This run uses the ASAP7 PDK with modified .lib files. The gates' delay, capacitance and power values were changed, so the results differ from those of the original ASAP7. The other PDK files (.lef, .gds, wire RC) are unchanged.

**config.mk**
```make
export PLATFORM = asap7
export DESIGN_NAME = pc_sequencer
export DESIGN_NICKNAME = d
export VERILOG_FILES = /design/src/rtl/cpu_pkg.sv /design/src/rtl/branch_stats.sv /design/src/rtl/pc_sequencer.sv
export SDC_FILE = /design/constraint.sdc
export NUM_CORES = 1
export LEC_CHECK = 0
export BUFFER_PORTS_ARGS = -buffer_cell BUFx2_ASAP7_75t_R
export CORE_ASPECT_RATIO = 0.9
export CORE_MARGIN = 1
export CORE_UTILIZATION = 50
export CORNER = TC
export DETAILED_ROUTE_END_ITERATION = 8
export HOLD_SLACK_MARGIN = 8.0
export PLACE_DENSITY = 0.73
export SETUP_SLACK_MARGIN = 5.0
export SYNTH_ARGS = -nofsm -noshare
export SYNTH_HDL_FRONTEND = slang
export SYNTH_SLANG_ARGS = --single-unit
export TC_NLDM_LIB_FILES = /design/modified/asap7sc7p5t_AO_RVT_TT_nldm_211120.lib /design/modified/asap7sc7p5t_INVBUF_RVT_TT_nldm_220122.lib /design/modified/asap7sc7p5t_OA_RVT_TT_nldm_211120.lib /design/modified/asap7sc7p5t_SIMPLE_RVT_TT_nldm_211120.lib /design/modified/asap7sc7p5t_SEQ_RVT_TT_nldm_220123.lib
```
**constraint.sdc**
```tcl
# times in ps, capacitances in fF
create_clock -name clk -period 1060 [get_ports clk]
set_input_delay 212 -clock clk [delete_from_list [all_inputs] [get_ports clk]]
set_output_delay 212 -clock clk [all_outputs]
set_load 0.5 [all_outputs]
```
**src/rtl/cpu_pkg.sv**
```systemverilog
// cpu_pkg: definitions shared by the fetch-side PC sequencer and the EX-stage
// branch comparator.
//   - pc_seq_state_t : PC sequencer FSM states
//   - XLEN, RESET_PC_DEFAULT : datapath width and default reset fetch address
//   - F3_* : branch funct3 encodings decoded by the comparator
package cpu_pkg;

    localparam int XLEN = 32;
    localparam logic [XLEN-1:0] RESET_PC_DEFAULT = 32'h0000_0000;

    localparam logic [2:0] F3_BEQ  = 3'b000;
    localparam logic [2:0] F3_BNE  = 3'b001;
    localparam logic [2:0] F3_BLT  = 3'b100;
    localparam logic [2:0] F3_BGE  = 3'b101;
    localparam logic [2:0] F3_BLTU = 3'b110;
    localparam logic [2:0] F3_BGEU = 3'b111;

    typedef enum logic [1:0] {
        PCS_RUN   = 2'd0,
        PCS_FLUSH = 2'd1,
        PCS_HALT  = 2'd2
    } pc_seq_state_t;

endpackage

```
**src/rtl/branch_stats.sv**
```systemverilog
// branch_stats: conditional-branch statistics counters for the PC sequencer.
// Ports:
//   clk, rst       : clock, synchronous active-high reset (clears both counts)
//   count_en       : sequencer is in a state where EX is being consumed
//   branch_seen    : a valid conditional branch (not a jump) is in EX
//   branch_taken   : comparator result for that branch
//   branch_count   : number of branches seen (wraps at 2^32)
//   taken_count    : number of those that were taken (wraps at 2^32)
module branch_stats
    import cpu_pkg::*;
(
    input  logic            clk,
    input  logic            rst,
    input  logic            count_en,
    input  logic            branch_seen,
    input  logic            branch_taken,
    output logic [XLEN-1:0] branch_count,
    output logic [XLEN-1:0] taken_count
);

    always_ff @(posedge clk) begin
        if (rst) begin
            branch_count <= '0;
            taken_count  <= '0;
        end else if (count_en && branch_seen) begin
            branch_count <= branch_count + 32'd1;
            if (branch_taken) begin
                taken_count <= taken_count + 32'd1;
            end
        end
    end

endmodule

```
**src/rtl/pc_sequencer.sv**
```systemverilog
// pc_sequencer: fetch-side program counter. Advances the PC by 4 per issued
// fetch, redirects to the EX target on a taken branch or jump, holds flush for
// FLUSH_CYCLES cycles after a redirect, and halts with a trap pulse on a
// misaligned redirect target.
// Optional feature macro: PC_SEQ_STATS_EN adds branch_count / taken_count.
// Ports:
//   clk, rst                 : clock, synchronous active-high reset
//   stall                    : hold the PC while running
//   ex_valid, ex_is_branch,
//   ex_is_jump, branch_taken : EX-stage control-flow information
//   ex_target                : redirect target
//   pc, pc_valid             : fetch address and request valid
//   flush                    : kill IF/ID contents
//   misalign, misalign_addr  : trap pulse and captured bad target
//   branch_count, taken_count: statistics (PC_SEQ_STATS_EN only)
//
// state     | meaning
// ----------+-----------------------------------------------------
// PCS_RUN   | fetching; PC advances by 4 unless stalled
// PCS_FLUSH | redirect taken; PC parked on target, flush held high
// PCS_HALT  | misaligned target seen; fetch stopped until reset
module pc_sequencer
    import cpu_pkg::*;
#(
    parameter logic [XLEN-1:0] RESET_PC     = RESET_PC_DEFAULT,
    parameter int              FLUSH_CYCLES = 2
) (
    input  logic            clk,
    input  logic            rst,
    input  logic            stall,
    input  logic            ex_valid,
    input  logic            ex_is_branch,
    input  logic            ex_is_jump,
    input  logic            branch_taken,
    input  logic [XLEN-1:0] ex_target,
    output logic [XLEN-1:0] pc,
    output logic            pc_valid,
    output logic            flush,
    output logic            misalign,
`ifdef PC_SEQ_STATS_EN
    output logic [XLEN-1:0] branch_count,
    output logic [XLEN-1:0] taken_count,
`endif
    output logic [XLEN-1:0] misalign_addr
);

    pc_seq_state_t   state_q, state_d;
    logic [XLEN-1:0] pc_d, maddr_d;
    logic [3:0]      cnt_q, cnt_d;
    logic            pc_valid_d, flush_d, misalign_d;
    logic            redir;

    assign redir = ex_valid & (ex_is_jump | (ex_is_branch & branch_taken));

    always_ff @(posedge clk) begin
        if (rst) begin
            state_q       <= PCS_RUN;
            pc            <= RESET_PC;
            cnt_q         <= '0;
            misalign_addr <= '0;
            pc_valid      <= 1'b0;
            flush         <= 1'b0;
            misalign      <= 1'b0;
        end else begin
            state_q       <= state_d;
            pc            <= pc_d;
            cnt_q         <= cnt_d;
            misalign_addr <= maddr_d;
            pc_valid      <= pc_valid_d;
            flush         <= flush_d;
            misalign      <= misalign_d;
        end
    end

    always_comb begin
        state_d    = state_q;
        pc_d       = pc;
        cnt_d      = cnt_q;
        maddr_d    = misalign_addr;
        pc_valid_d = 1'b0;
        flush_d    = 1'b0;
        misalign_d = 1'b0;
        case (state_q)
            PCS_RUN: begin
                if (redir && (ex_target[1:0] == 2'b00)) begin
                    pc_d    = ex_target;
                    flush_d = 1'b1;
                    cnt_d   = 4'(FLUSH_CYCLES - 1);
                    state_d = PCS_FLUSH;
                end else if (redir) begin
                    maddr_d    = ex_target;
                    misalign_d = 1'b1;
                    flush_d    = 1'b1;
                    state_d    = PCS_HALT;
                end else begin
                    pc_valid_d = 1'b1;
                    // The PC only moves past an address that has actually been
                    // presented as valid, so the first cycle out of reset or
                    // flush fetches the parked address itself.
                    if (!stall && pc_valid) begin
                        pc_d = pc + 32'd4;
                    end
                end
            end
            PCS_FLUSH: begin
                if (cnt_q == 4'd0) begin
                    pc_valid_d = 1'b1;
                    state_d    = PCS_RUN;
                end else begin
                    flush_d = 1'b1;
                    cnt_d   = cnt_q - 4'd1;
                end
            end
            PCS_HALT: begin
                flush_d = 1'b1;
            end
            default: begin
                state_d = PCS_RUN;
            end
        endcase
    end

`ifdef PC_SEQ_STATS_EN
    branch_stats u_branch_stats (
        .clk          (clk),
        .rst          (rst),
        .count_en     (state_q == PCS_RUN),
        .branch_seen  (ex_valid & ex_is_branch & ~ex_is_jump),
        .branch_taken (branch_taken),
        .branch_count (branch_count),
        .taken_count  (taken_count)
    );
`endif

endmodule
```
**asap7_excerpts/config.mk**
```make
# Excerpt of asap7/config.mk
# A value set with ?= is a default, which the design's own settings replace.
export DONT_USE_CELLS          = *x1p*_ASAP7* *xp*_ASAP7*
export DONT_USE_CELLS          += SDF* ICG*
export MIN_ROUTING_LAYER       ?= M2
export MIN_CLK_ROUTING_LAYER   ?= M4
export MAX_ROUTING_LAYER       ?= M7
```
**asap7_excerpts/tech.lef**
```lef
# Excerpt of asap7/lef/asap7_tech_1x_201209.lef
LAYER M1
  TYPE ROUTING ;
  DIRECTION VERTICAL ;
  PITCH 0.036 ;
  WIDTH 0.018 ;
END M1
LAYER M2
  TYPE ROUTING ;
  DIRECTION HORIZONTAL ;
  WIDTH 0.018 ;
  PITCH 0.045 0.036 ;
END M2
LAYER M3
  TYPE ROUTING ;
  DIRECTION VERTICAL ;
  PITCH 0.036 ;
  WIDTH 0.018 ;
END M3
LAYER M4
  TYPE ROUTING ;
  DIRECTION HORIZONTAL ;
  PITCH 0.048 ;
  WIDTH 0.024 ;
END M4
LAYER M5
  TYPE ROUTING ;
  DIRECTION VERTICAL ;
  PITCH 0.048 ;
  WIDTH 0.024 ;
END M5
LAYER M6
  TYPE ROUTING ;
  DIRECTION HORIZONTAL ;
  PITCH 0.064 ;
  WIDTH 0.032 ;
END M6
LAYER M7
  TYPE ROUTING ;
  DIRECTION VERTICAL ;
  PITCH 0.064 ;
  WIDTH 0.032 ;
  TYPE ROUTING ;
  DIRECTION VERTICAL ;
END M7
# Excerpt of asap7/lef/asap7sc7p5t_28_R_1x_220121a.lef
SITE asap7sc7p5t
  CLASS CORE ;
  SIZE 0.054 BY 0.270 ;
END asap7sc7p5t
```
**asap7_excerpts/setRC.tcl**
```tcl
# Excerpt of asap7/setRC.tcl
# Resistance in kohm and capacitance in fF, per um of wire. Final timing uses extracted values instead.
set_layer_rc -layer M2 -resistance 4.62311E-02 -capacitance 1.84542E-01
set_layer_rc -layer M3 -resistance 3.63251E-02 -capacitance 1.53955E-01
set_layer_rc -layer M4 -resistance 2.03083E-02 -capacitance 1.89434E-01
set_layer_rc -layer M5 -resistance 1.93005E-02 -capacitance 1.71593E-01
set_layer_rc -layer M6 -resistance 1.18619E-02 -capacitance 1.76146E-01
set_layer_rc -layer M7 -resistance 1.25311E-02 -capacitance 1.47030E-01
set_wire_rc -signal -resistance 3.23151E-02 -capacitance 1.73323E-01
set_wire_rc -clock -resistance 5.13971E-02 -capacitance 1.44549E-01
```
**asap7_excerpts/modified/cells.lib**
```liberty
/* modified .lib: these are not the original PDK's values */
/* An excerpt, not the whole library; the values are the modified ones that the flow read. It holds,
   for a selection of cell families, the type with the most total area after synthesis of run 1.
   Some cells of the worst setup path after synthesis of run 1 are included. Some of that path's
   arcs have their delay table, with only the index points near the path's slews and loads. Of an
   arc's conditions, only those that set its delay on the path are kept. Further tables are
   examples, with their first few index points only. All files have the units and conditions of the
   first. Other cells, attributes and tables are omitted. */
/* /design/modified/asap7sc7p5t_AO_RVT_TT_nldm_211120.lib (modified) */
library (asap7sc7p5t_AO_RVT_TT_nldm_211120) {
  delay_model : table_lookup;
  capacitive_load_unit (1,ff);
  leakage_power_unit : "1pW";
  time_unit : "1ps";
  voltage_unit : "1V";
  nom_voltage : 0.7;
  lu_table_template (delay_template_7x7_x1) {
    variable_1 : input_net_transition;
    variable_2 : total_output_net_capacitance;
  }
  power_lut_template (power_template_7x7_x1) {
    variable_1 : input_transition_time;
    variable_2 : total_output_net_capacitance;
  }
  cell (AO21x1_ASAP7_75t_R) {
    area : 0.08748;
    leakage_power () {
      value : 213.546;
    }
    pin (Y) {
      direction : output;
      function : "(A1 * A2) + (B)";
      internal_power () {
        related_pin : "B";
        when : "(!A1 * !A2)";
        rise_power (power_template_7x7_x1) {
          index_1 ("5, 10, 20");
          index_2 ("0.72, 1.44");
          values ( \
            "0.150597, 0.156638", \
            "0.144399, 0.150098", \
            "0.138326, 0.143129" \
          );
        }
      }
    }
    pin (A1) {
      direction : input;
      capacitance : 0.66167;
    }
    pin (A2) {
      direction : input;
      capacitance : 0.678324;
    }
    pin (B) {
      direction : input;
      capacitance : 0.679177;
    }
  }
  cell (AOI211x1_ASAP7_75t_R) {
    area : 0.17496;
    pin (Y) {
      direction : output;
      function : "(!A1 * !B * !C) + (!A2 * !B * !C)";
      timing () {
        related_pin : "B";
        timing_sense : negative_unate;
        timing_type : combinational;
        when : "(!A1 * A2 * !C)";
        cell_rise (delay_template_7x7_x1) {
          index_1 ("5, 10, 20");
          index_2 ("0.72, 1.44");
          values ( \
            "11.5312, 15.306", \
            "12.6426, 16.4419", \
            "14.8567, 18.6984" \
          );
        }
      }
    }
    pin (A1) {
      direction : input;
      capacitance : 0.977409;
    }
    pin (A2) {
      direction : input;
      capacitance : 1.07702;
    }
    pin (B) {
      direction : input;
      capacitance : 1.048;
    }
    pin (C) {
      direction : input;
      capacitance : 1.14739;
    }
  }
}
/* /design/modified/asap7sc7p5t_INVBUF_RVT_TT_nldm_220122.lib (modified) */
library (asap7sc7p5t_INVBUF_RVT_TT_nldm_211120) {
  lu_table_template (delay_template_7x7_x1) {
    variable_1 : input_net_transition;
    variable_2 : total_output_net_capacitance;
  }
  cell (BUFx2_ASAP7_75t_R) {
    area : 0.0729;
    leakage_power () {
      value : 211.46;
    }
    pin (Y) {
      direction : output;
      function : "A";
      timing () {
        related_pin : "A";
        timing_sense : positive_unate;
        timing_type : combinational;
        cell_fall (delay_template_7x7_x1) {
          index_1 ("10, 20, 40, 80");
          index_2 ("5.76, 11.52");
          values ( \
            "47.0054, 62.9752", \
            "52.8256, 68.9637", \
            "63.8644, 79.8986", \
            "79.3663, 95.5736" \
          );
        }
      }
    }
    pin (A) {
      direction : input;
      capacitance : 0.737305;
    }
  }
  cell (INVx1_ASAP7_75t_R) {
    area : 0.04374;
    leakage_power () {
      value : 133.524;
    }
    pin (Y) {
      direction : output;
      function : "!A";
      timing () {
        related_pin : "A";
        timing_sense : negative_unate;
        timing_type : combinational;
        cell_rise (delay_template_7x7_x1) {
          index_1 ("5, 10");
          index_2 ("0.72, 1.44");
          values ( \
            "6.49272, 9.25077", \
            "8.1774, 10.9189" \
          );
        }
      }
    }
    pin (A) {
      direction : input;
      capacitance : 0.681921;
    }
  }
}
/* /design/modified/asap7sc7p5t_OA_RVT_TT_nldm_211120.lib (modified) */
library (asap7sc7p5t_OA_RVT_TT_nldm_211120) {
  lu_table_template (delay_template_7x7_x1) {
    variable_1 : input_net_transition;
    variable_2 : total_output_net_capacitance;
  }
  power_lut_template (power_template_7x7_x1) {
    variable_1 : input_transition_time;
    variable_2 : total_output_net_capacitance;
  }
  cell (OA211x2_ASAP7_75t_R) {
    area : 0.11664;
    leakage_power () {
      value : 256.683;
    }
    pin (Y) {
      direction : output;
      function : "(A1 * B * C) + (A2 * B * C)";
      timing () {
        related_pin : "B";
        timing_sense : positive_unate;
        timing_type : combinational;
        when : "(A1 * A2 * C)";
        cell_fall (delay_template_7x7_x1) {
          index_1 ("20, 40, 80, 160");
          index_2 ("1.44, 2.88");
          values ( \
            "42.1426, 46.367", \
            "50.1142, 54.2827", \
            "64.7405, 69.0246", \
            "87.0208, 91.8814" \
          );
        }
      }
      internal_power () {
        related_pin : "C";
        when : "(!A1 * A2 * B)";
        rise_power (power_template_7x7_x1) {
          index_1 ("5, 10, 20");
          index_2 ("1.44, 2.88");
          values ( \
            "0.1861, 0.192213", \
            "0.184151, 0.190401", \
            "0.182763, 0.188534" \
          );
        }
      }
    }
    pin (A1) {
      direction : input;
      capacitance : 0.575949;
    }
    pin (A2) {
      direction : input;
      capacitance : 0.609951;
    }
    pin (B) {
      direction : input;
      capacitance : 0.464698;
    }
    pin (C) {
      direction : input;
      capacitance : 0.477256;
    }
  }
  cell (OA21x2_ASAP7_75t_R) {
    area : 0.10206;
    pin (Y) {
      direction : output;
      function : "(A1 * B) + (A2 * B)";
      timing () {
        related_pin : "B";
        timing_sense : positive_unate;
        timing_type : combinational;
        when : "(A1 * !A2)";
        cell_rise (delay_template_7x7_x1) {
          index_1 ("20, 40, 80");
          index_2 ("1.44, 2.88");
          values ( \
            "26.494, 30.3476", \
            "30.76, 34.6604", \
            "37.1623, 41.1689" \
          );
        }
      }
    }
    pin (A1) {
      direction : input;
      capacitance : 0.654527;
    }
    pin (A2) {
      direction : input;
      capacitance : 0.690171;
    }
    pin (B) {
      direction : input;
      capacitance : 0.675732;
    }
  }
}
/* /design/modified/asap7sc7p5t_SIMPLE_RVT_TT_nldm_211120.lib (modified) */
library (asap7sc7p5t_SIMPLE_RVT_TT_nldm_211120) {
  lu_table_template (delay_template_7x7_x1) {
    variable_1 : input_net_transition;
    variable_2 : total_output_net_capacitance;
  }
  cell (AND3x1_ASAP7_75t_R) {
    area : 0.08748;
    leakage_power () {
      value : 141.064;
    }
    pin (Y) {
      direction : output;
      function : "(A * B * C)";
      timing () {
        related_pin : "A";
        timing_sense : positive_unate;
        timing_type : combinational;
        cell_rise (delay_template_7x7_x1) {
          index_1 ("5, 10");
          index_2 ("0.72, 1.44");
          values ( \
            "25.8458, 30.309", \
            "27.3748, 31.8939" \
          );
        }
      }
    }
    pin (A) {
      direction : input;
      capacitance : 0.737194;
    }
    pin (B) {
      direction : input;
      capacitance : 0.691269;
    }
    pin (C) {
      direction : input;
      capacitance : 0.690362;
    }
  }
  cell (NAND2x1_ASAP7_75t_R) {
    area : 0.08748;
    leakage_power () {
      value : 198.893;
    }
    pin (Y) {
      direction : output;
      function : "(!A) + (!B)";
      timing () {
        related_pin : "A";
        timing_sense : negative_unate;
        timing_type : combinational;
        cell_rise (delay_template_7x7_x1) {
          index_1 ("5, 10");
          index_2 ("0.72, 1.44");
          values ( \
            "10.2733, 13.2079", \
            "11.9716, 15.0025" \
          );
        }
      }
    }
    pin (A) {
      direction : input;
      capacitance : 1.13871;
    }
    pin (B) {
      direction : input;
      capacitance : 1.13888;
    }
  }
  cell (NOR2x1_ASAP7_75t_R) {
    area : 0.08748;
    leakage_power () {
      value : 205.157;
    }
    pin (Y) {
      direction : output;
      function : "(!A * !B)";
      timing () {
        related_pin : "A";
        timing_sense : negative_unate;
        timing_type : combinational;
        cell_rise (delay_template_7x7_x1) {
          index_1 ("5, 10, 20");
          index_2 ("0.72, 1.44, 2.88");
          values ( \
            "14.7189, 19.1684, 27.9339", \
            "17.1035, 21.5881, 30.3992", \
            "20.8895, 25.8797, 34.7381" \
          );
        }
      }
    }
    pin (A) {
      direction : input;
      capacitance : 1.20163;
    }
    pin (B) {
      direction : input;
      capacitance : 1.22062;
    }
  }
  cell (OR2x2_ASAP7_75t_R) {
    area : 0.08748;
    pin (Y) {
      direction : output;
      function : "(A) + (B)";
      timing () {
        related_pin : "A";
        timing_sense : positive_unate;
        timing_type : combinational;
        cell_fall (delay_template_7x7_x1) {
          index_1 ("5, 10, 20");
          index_2 ("1.44, 2.88");
          values ( \
            "34.2389, 39.2865", \
            "36.2598, 41.2923", \
            "40.086, 45.1217" \
          );
        }
      }
    }
    pin (A) {
      direction : input;
      capacitance : 0.491515;
    }
    pin (B) {
      direction : input;
      capacitance : 0.505141;
    }
  }
  cell (OR3x1_ASAP7_75t_R) {
    area : 0.08748;
    pin (Y) {
      direction : output;
      function : "(A) + (B) + (C)";
      timing () {
        related_pin : "B";
        timing_sense : positive_unate;
        timing_type : combinational;
        cell_fall (delay_template_7x7_x1) {
          index_1 ("10, 20, 40");
          index_2 ("1.44, 2.88");
          values ( \
            "47.2696, 55.9982", \
            "50.7932, 59.5168", \
            "57.4435, 66.2386" \
          );
        }
      }
    }
    pin (A) {
      direction : input;
      capacitance : 0.573764;
    }
    pin (B) {
      direction : input;
      capacitance : 0.53647;
    }
    pin (C) {
      direction : input;
      capacitance : 0.536748;
    }
  }
  cell (OR4x1_ASAP7_75t_R) {
    area : 0.10206;
    leakage_power () {
      value : 128.799;
    }
    pin (Y) {
      direction : output;
      function : "(A) + (B) + (C) + (D)";
    }
    pin (A) {
      direction : input;
      capacitance : 0.57829;
    }
    pin (B) {
      direction : input;
      capacitance : 0.535299;
    }
    pin (C) {
      direction : input;
      capacitance : 0.531344;
    }
    pin (D) {
      direction : input;
      capacitance : 0.550215;
    }
  }
  cell (TIELOx1_ASAP7_75t_R) {
    area : 0.04374;
    leakage_power () {
      value : 3.9403;
    }
    pin (L) {
      direction : output;
      function : "0";
    }
  }
}
/* /design/modified/asap7sc7p5t_SEQ_RVT_TT_nldm_220123.lib (modified) */
library (asap7sc7p5t_SEQ_RVT_TT_nldm_220123) {
  lu_table_template (delay_template_7x7) {
    variable_1 : input_net_transition;
    variable_2 : total_output_net_capacitance;
  }
  power_lut_template (passive_power_template_7x1) {
    variable_1 : input_transition_time;
  }
  cell (DFFHQNx1_ASAP7_75t_R) {
    area : 0.2916;
    leakage_power () {
      value : 569.748;
    }
    pin (QN) {
      direction : output;
      function : "IQN";
      timing () {
        related_pin : "CLK";
        timing_sense : non_unate;
        timing_type : rising_edge;
        cell_rise (delay_template_7x7) {
          index_1 ("5, 10, 20");
          index_2 ("0.72, 1.44");
          values ( \
            "62.8267, 69.3564", \
            "65.1391, 71.6762", \
            "69.5053, 76.0442" \
          );
        }
      }
    }
    pin (CLK) {
      direction : input;
      capacitance : 0.507968;
      internal_power () {
        when : "(!D * !QN)";
        fall_power (passive_power_template_7x1) {
          index_1 ("5, 10, 20");
          values ( \
            "0.820587, 0.815679, 0.807244" \
          );
        }
      }
    }
    pin (D) {
      direction : input;
      capacitance : 0.59794;
    }
    ff (IQN,IQNN) {
      clocked_on : "CLK";
      next_state : "!D";
    }
  }
}
```
Results with the modified .lib:
Cells and area after synthesis of run 1, for the excerpt's cell types
- instances and area (library cell ; count ; area of all instances (um2)):
    DFFHQNx1 ; 71 ; 20.704
    AO21x1 ; 66 ; 5.774
    OA211x2 ; 37 ; 4.316
    INVx1 ; 77 ; 3.368
    BUFx2 ; 34 ; 2.479
    OA21x2 ; 15 ; 1.531
    OR4x1 ; 14 ; 1.429
    OR3x1 ; 15 ; 1.312
    AND3x1 ; 12 ; 1.050
    AOI211x1 ; 6 ; 1.050
    NAND2x1 ; 11 ; 0.962
    NOR2x1 ; 9 ; 0.787
    OR2x2 ; 5 ; 0.437
    TIELOx1 ; 1 ; 0.044
    types not in the excerpt (14) ; 85 ; 10.250
    total ; 458 ; 55.491

Cell delays on the worst setup path before layout of run 1
No wires, ideal clock.
- path kind: input to register
- arrival at the input port: 212.0 ps
- arcs (library cell ; timing arc ; transitions ; slew at the input (ps) ; fanout ; load capacitance (fF) ; cell delay (ps)):
    OR2x2 ; A->Y ; fall->fall ; 0.0 ; 2 ; 1.21 ; 31.4
    OR3x1 ; B->Y ; fall->fall ; 15.4 ; 2 ; 2.06 ; 52.9
    BUFx2 ; A->Y ; fall->fall ; 30.6 ; 10 ; 7.58 ; 63.8
    BUFx2 ; A->Y ; fall->fall ; 49.3 ; 10 ; 6.25 ; 68.8
    OA211x2 ; B->Y ; fall->fall ; 43.2 ; 1 ; 1.05 ; 50.1
    AOI211x1 ; B->Y ; fall->rise ; 15.8 ; 1 ; 0.68 ; 13.7
    OA21x2 ; B->Y ; rise->rise ; 27.6 ; 1 ; 0.60 ; 25.9
- arrival time: 518.6 ps
- data required time: 1033.0 ps
- path slack: 514.3 ps

Results with the modified .lib:
==> results of run 1 <==
[metrics by stage]
stage / instances / instance area (um^2) / utilization (%)
6_report: 615 / 64.0 / 59.5
5_1_grt: 615 / 64.0 / 59.5
4_1_cts: 615 / 64.0 / 59.5
3_5_place_dp: 601 / 62.7 / 58.2
3_3_place_gp: 601 / 62.7 / 58.2
2_1_floorplan: 459 / 55.5 / -
[cell usage in the layout (no fill, tap or decap), drive strengths merged]
| cell | n |
|---|---|
| AND2 | 11 |
| AND3 | 12 |
| AND4 | 3 |
| AO21 | 66 |
| AO22 | 7 |
| AO221 | 1 |
| AO32 | 20 |
| AOI21 | 8 |
| AOI211 | 6 |
| AOI221 | 4 |
| BUF | 119 |
| DFFHQN | 71 |
| INV | 79 |
| NAND2 | 11 |
| NOR2 | 9 |
| NOR3 | 3 |
| OA21 | 15 |
| OA211 | 37 |
| OA33 | 1 |
| OAI21 | 11 |
| OAI22 | 1 |
| OR2 | 5 |
| OR3 | 15 |
| OR4 | 14 |
| OR5 | 12 |
| TIELO | 2 |
[layer usage]
layer | wire length, um | vias up | track usage (%)
M1 | - | 1803 | -
M2 | 508 | 2452 | 25.0
M3 | 562 | 392 | 17.6
M4 | 196 | 63 | 4.50
M5 | 58 | 0 | 4.07
M6 | 0 | 0 | 0
M7 | 0 | - | 0
[registers in the layout (all words and copies together) (netlist names)]
register       count
flush              1
state_q            2
misalign_addr     32
cnt_q              4
pc_valid           1
misalign           1
pc                30
[worst reg2reg max path: stages, from the launching register on]
cell,delay (ps)
DFFHQNx1,107
OR4x1,112
OR3x1,118
OR5x1,99
OAI21x1,13
AO32x1,27
[kinds of logic (layout without fill, tap and decap cells)]
family,after synthesis,after routing,synth area share [%]
buf+inv,114,198,11.2
other cells,1,2,0.0788
simple gates,95,95,16.4
flops,71,71,37.3
compound gates,177,177,34.9
[cell type report]
type	count	area (um^2)	share of cell area, %
clock buffer	12	1.30	2.03
clock inverter	2	0.0875	0.137
inverter	77	3.38	5.28
multi-input combinational	272	28.5	44.5
sequential	71	20.7	32.3
tap	72	2.10	3.28
tie	2	0.0875	0.137
timing repair buffer	107	7.86	12.3
[power by group through the flow]
stage	Sequential [mW]	Clock (mW)	Combinational, mW
after floorplan	0.128	0	0.0259
after global placement	0.128	0	0.0356
after detailed placement	0.128	0	0.0359
after CTS	0.123	0.0559	0.0360
after global routing	0.123	0.0580	0.0377
final	0.123	0.0554	0.0359
[worst paths after layout]
kind                                    from      to  slack (ps)  cells past startpoint
worst max-delay path            ex_target[1]  pc[11]         481                      7
worst max register to register         pc[2]  pc[27]         566                      5
worst min register to register        pc[30]  pc[30]          78                      1
worst min-delay path                  pc[30]  pc[30]          78                      1
==> impl_metrics.py, run 1 <==
metrics = {
    "logic_synthesis": {
        "ys_seq_elements": 71,
        "yosysWarnings": 1,
        "ys_top_cells_by_area": "DFFHQNx1 (37%), AO21x1 (10%), OA211x2 (7.8%)",
        "async_reset_ff_share_pct": 0,
        "ys_types": 28,
        "syn_area_per_cell_um2": 0.121,
        "synth_top_cell_by_area": "DFFHQNx1",
        "syn-cell-area_um2": 55.5,
        "ys_top_cells_by_count": "INVx1 (77), DFFHQNx1 (71), AO21x1 (66)",
        "syn_inst": 458,
        "synth.most_common_cell": "INVx1",
        "seq_area_frac_synth_pct": 37.3,
        "yosys_most_used_dff": "DFFHQNx1",
        "synth.top_cell.area_share_pct": 37.3,
    },
    "die": {
        "start_util_pct": 51.6,
        "rows": 36,
        "die_w_um": 13.1,
        "io_pins": 106,
        "fp.dieH_um": 12.0,
        "die_area_um2": 157,
        "coreArea_um2": 108,
    },
    "pwr": {
        "power.switching_mw": 0.0475,
        "combPwrFrac_pct": 16.7,
        "p_per_area_nw_per_um2": 3350,
        "leakage_nw": 110,
        "p_total_mw": 0.214,
        "clockPowerShare_pct": 25.8,
        "seq_power_share_pct": 57.4,
        "swShare_pct": 22.1,
        "vdd.ir_drop.worst_uv": 1460,
        "power.internal_mw": 0.167,
    },
    "sta": {
        "worst_slew_pin_slew_ps": 263,
        "rsz0062_at_grt": "no",
        "finalCritPeriodShare_pct": 54.6,
        "max_freq_ghz": 1.73,
        "setup_viol": 0,
        "hold_violations": 0,
        "fin_crit_ps": 579,
        "tns_ps": 0,
        "relSlewSlack_pct": 17.9,
        "clock_skew_ps": 7.70,
        "maxSlewViolCount": 0,
        "setup_slack_ps": 481,
        "fin_hold_ws_ps": 77.7,
    },
    "detailed_routing": {
        "vias": 4710,
        "drc": 0,
        "drtIter0Drc": 144,
        "detail-route-antenna-nets": 0,
        "vias_per_cell": 7.66,
        "wl_per_cell_um": 2.16,
        "wl_um": 1330,
        "first_pass_iters": 4,
    },
    "grt": {
        "grt.total_usage_pct": 10.3,
        "grt_max_degree": 65,
        "grt_pass1_wl_um": 2100,
        "grt_pass1_vias": 4389,
        "gr-total-overflow": 0,
    },
    "place": {
        "post-place-ws_ps": 363,
        "placement.io_buffers": 103,
        "gp_congestion": 0.558,
        "hpwl_um": 937,
    },
    "cts": {
        "postCtsSetupRepairBufs": 0,
        "clockBufferDepth": 2,
        "cts_tree": "done",
        "clk_latency_ps": 118,
        "clock_sinks": 71,
        "ctsHoldBuffers": 0,
        "postCtsResizedCells": 0,
        "cts.clk_slew.worst_paths_ps": 38,
        "root_buffer": "BUFx4",
        "htreeDepth": 3,
        "cts_made_buffers": 9,
    },
    "cells_and_area": {
        "finalNetCount": 579,
        "layout-drive-gt1-share_pct": 34.8,
        "n_fill_cell": 609,
        "insertedDiodeCount": 0,
        "synthToLayoutAreaGrowth_pct": 15.4,
    },
    "critical_path": {
        "crit_fanout": 26,
        "path_delay_family": "simple AND/OR/NAND/NOR gates",
        "cp_slowest_cell": "OR3x1",
        "cp.arrival_ps": 675,
        "worstPathCellList": "BUFx2 > OR2x2 > OR3x1 > BUFx3 > OA211x2 > AOI211x1 > OA21x2",
        "startpoint_type": "primary input",
        "cp.required_ps": 1157,
        "worst-setup-path-type": "primary input to flop",
        "cpPeakStageDelay_ps": 133,
        "crit_path_end_kind": "flop",
        "crit_buf_inv": 2,
    },
    "min_path": {
        "hold_class": "flop to flop",
    },
    "job": {
        "drv_cap": 0,
    },
    "outcome": {
        "status": "finished clean",
    },
}
Power figures use the tool's default switching activity.
==> inputs of run 2 (changes only) <==
==> constraint.sdc (replaced) <==
# times in ps, capacitances in fF
create_clock -name clk -period 585 [get_ports clk]
set_input_delay 117 -clock clk [delete_from_list [all_inputs] [get_ports clk]]
set_output_delay 117 -clock clk [all_outputs]
set_load 0.5 [all_outputs]
Results with the modified .lib:
==> impl_metrics.py, run 2 (synthesis results as in run 1) <==
metrics = {
    "cts": {
        "ctsHoldBuffers": 0,
        "clk_latency_ps": 118,
        "cts_made_buffers": 9,
        "postCtsResizedCells": 0,
        "clockBufferDepth": 2,
        "htreeDepth": 3,
        "cts.clk_slew.worst_paths_ps": 40,
        "clock_sinks": 71,
        "postCtsSetupRepairBufs": 0,
        "cts_tree": "done",
        "root_buffer": "BUFx4",
    },
    "die": {
        "rows": 36,
        "io_pins": 106,
        "die_area_um2": 157,
        "coreArea_um2": 108,
        "start_util_pct": 51.6,
        "fp.dieH_um": 12.0,
        "die_w_um": 13.1,
    },
    "detailed_routing": {
        "wl_um": 1310,
        "m4_length_um": 189,
        "first_pass_iters": 4,
        "m2Wirelength_um": 500,
        "route.m3.wl_um": 572,
        "vias_per_cell": 7.59,
        "detail-route-antenna-nets": 0,
        "wl_per_cell_um": 2.10,
        "drtIter0Drc": 135,
        "vias": 4730,
        "drc": 0,
    },
    "critical_path": {
        "worst-setup-path-type": "flop to flop",
        "cp.arrival_ps": 601,
        "worst_r2r_path_depth": 5,
        "startpoint_type": "flop",
        "crit_fanout": 11,
        "crit_path_end_kind": "flop",
        "cp.required_ps": 686,
    },
    "grt": {
        "gr-total-overflow": 0,
        "grt.total_usage_pct": 10.1,
        "grt_pass1_wl_um": 2070,
        "grt_max_degree": 65,
        "grt_pass1_vias": 4307,
    },
    "cells_and_area": {
        "n_fill_cell": 603,
        "layout_common_cells": "BUFx2 (103), INVx1 (78), DFFHQNx1 (71)",
        "layout-drive-gt1-share_pct": 35.8,
        "finalNetCount": 585,
        "insertedDiodeCount": 0,
        "multi_input_area_um2": 28.5,
        "largest_reg_flops": 32,
        "regMostFlops": "misalign_addr",
        "fin_area_um2": 64.8,
        "finalNonFillerCells": 623,
        "synthToLayoutAreaGrowth_pct": 16.8,
        "top_regs": "misalign_addr x32, pc x30, cnt_q x4",
        "seqCellArea_um2": 20.7,
        "final_common_cell": "BUFx2",
    },
    "sta": {
        "tns_ps": 0,
        "finalCritPeriodShare_pct": 85.5,
        "clock_skew_ps": 7.25,
        "relSlewSlack_pct": 22.3,
        "setup_viol": 0,
        "fin_hold_ws_ps": 28.4,
        "worst_slew_pin_slew_ps": 249,
        "max_freq_ghz": 2.00,
        "maxSlewViolCount": 0,
        "fin_crit_ps": 500,
        "hold_violations": 0,
        "rsz0062_at_grt": "no",
    },
    "pwr": {
        "leakage_nw": 112,
        "vdd.ir_drop.worst_uv": 2660,
        "p_per_area_nw_per_um2": 6090,
    },
    "place": {
        "dp_cells": 607,
        "dpl-instance-area_um2": 63.3,
        "placement.io_buffers": 103,
        "gp_congestion": 0.566,
        "hpwl_um": 940,
    },
    "job": {
        "drv_cap": 0,
    },
    "min_path": {
        "hold_class": "primary input to flop",
        "hold_depth": 3,
    },
    "outcome": {
        "status": "finished clean",
    },
}
[run 2: cell types whose count changed in the layout (fill, tap and decap cells not counted)]
cell	previous run	this run
BUFx3	4	8
BUFx6f	1	3
INVx3	0	2
[run 2: power breakdown]
group / internal (mW) / switching (mW) / total, mW
logic: 0.0361 / 0.0298 / 0.0659
registers: 0.218 / 0.00454 / 0.223
clock network: 0.0505 / 0.0555 / 0.106
total: 0.305 / 0.0898 / 0.395
[run 2: per-layer routing]
metal	share of wire, %	vias to the layer above	GRT usage (%)
M7	0	-	0
M6	0	0	0
M5	3.7	0	3.13
M4	14	55	4.96
M3	44	357	18.0
M2	38	2501	23.7
M1	-	1817	-
[run 2: area by class of cell]
cell class / count / area share [%]
tie cells: 2 / 0.135
repair buffers: 113 / 13.1
clock inverters: 4 / 0.360
multi-input cells: 272 / 44.0
clock buffers: 12 / 2.00
well taps: 72 / 3.24
inverters: 77 / 5.22
flip-flops and latches: 71 / 31.9
[run 2: final timing paths]
path | startpoint | end | slack (ps)
setup / recovery | pc[2] | pc[27] | 85
hold / removal | ex_target[20] | pc[20] | 28
setup reg to reg | pc[2] | pc[27] | 85
hold reg to reg | pc[30] | pc[30] | 79
[run 2: worst max-delay path, stage by stage, from the launching register on]
cell	delay [ps]
DFFHQNx1	109
OR4x1	115
OR3x1	118
OR5x1	97
OAI21x1	13
AO32x1	26
[run 2: through the flow]
stage                     util [%]  power [mW]  worst slack, ps
final                         60.2       0.395             85.0
after global routing          60.2       0.403             79.8
after CTS                     60.2       0.395             94.0
after detailed placement      58.8       0.298             84.3
after global placement        58.8       0.298             92.6
after floorplan                  -       0.279              134
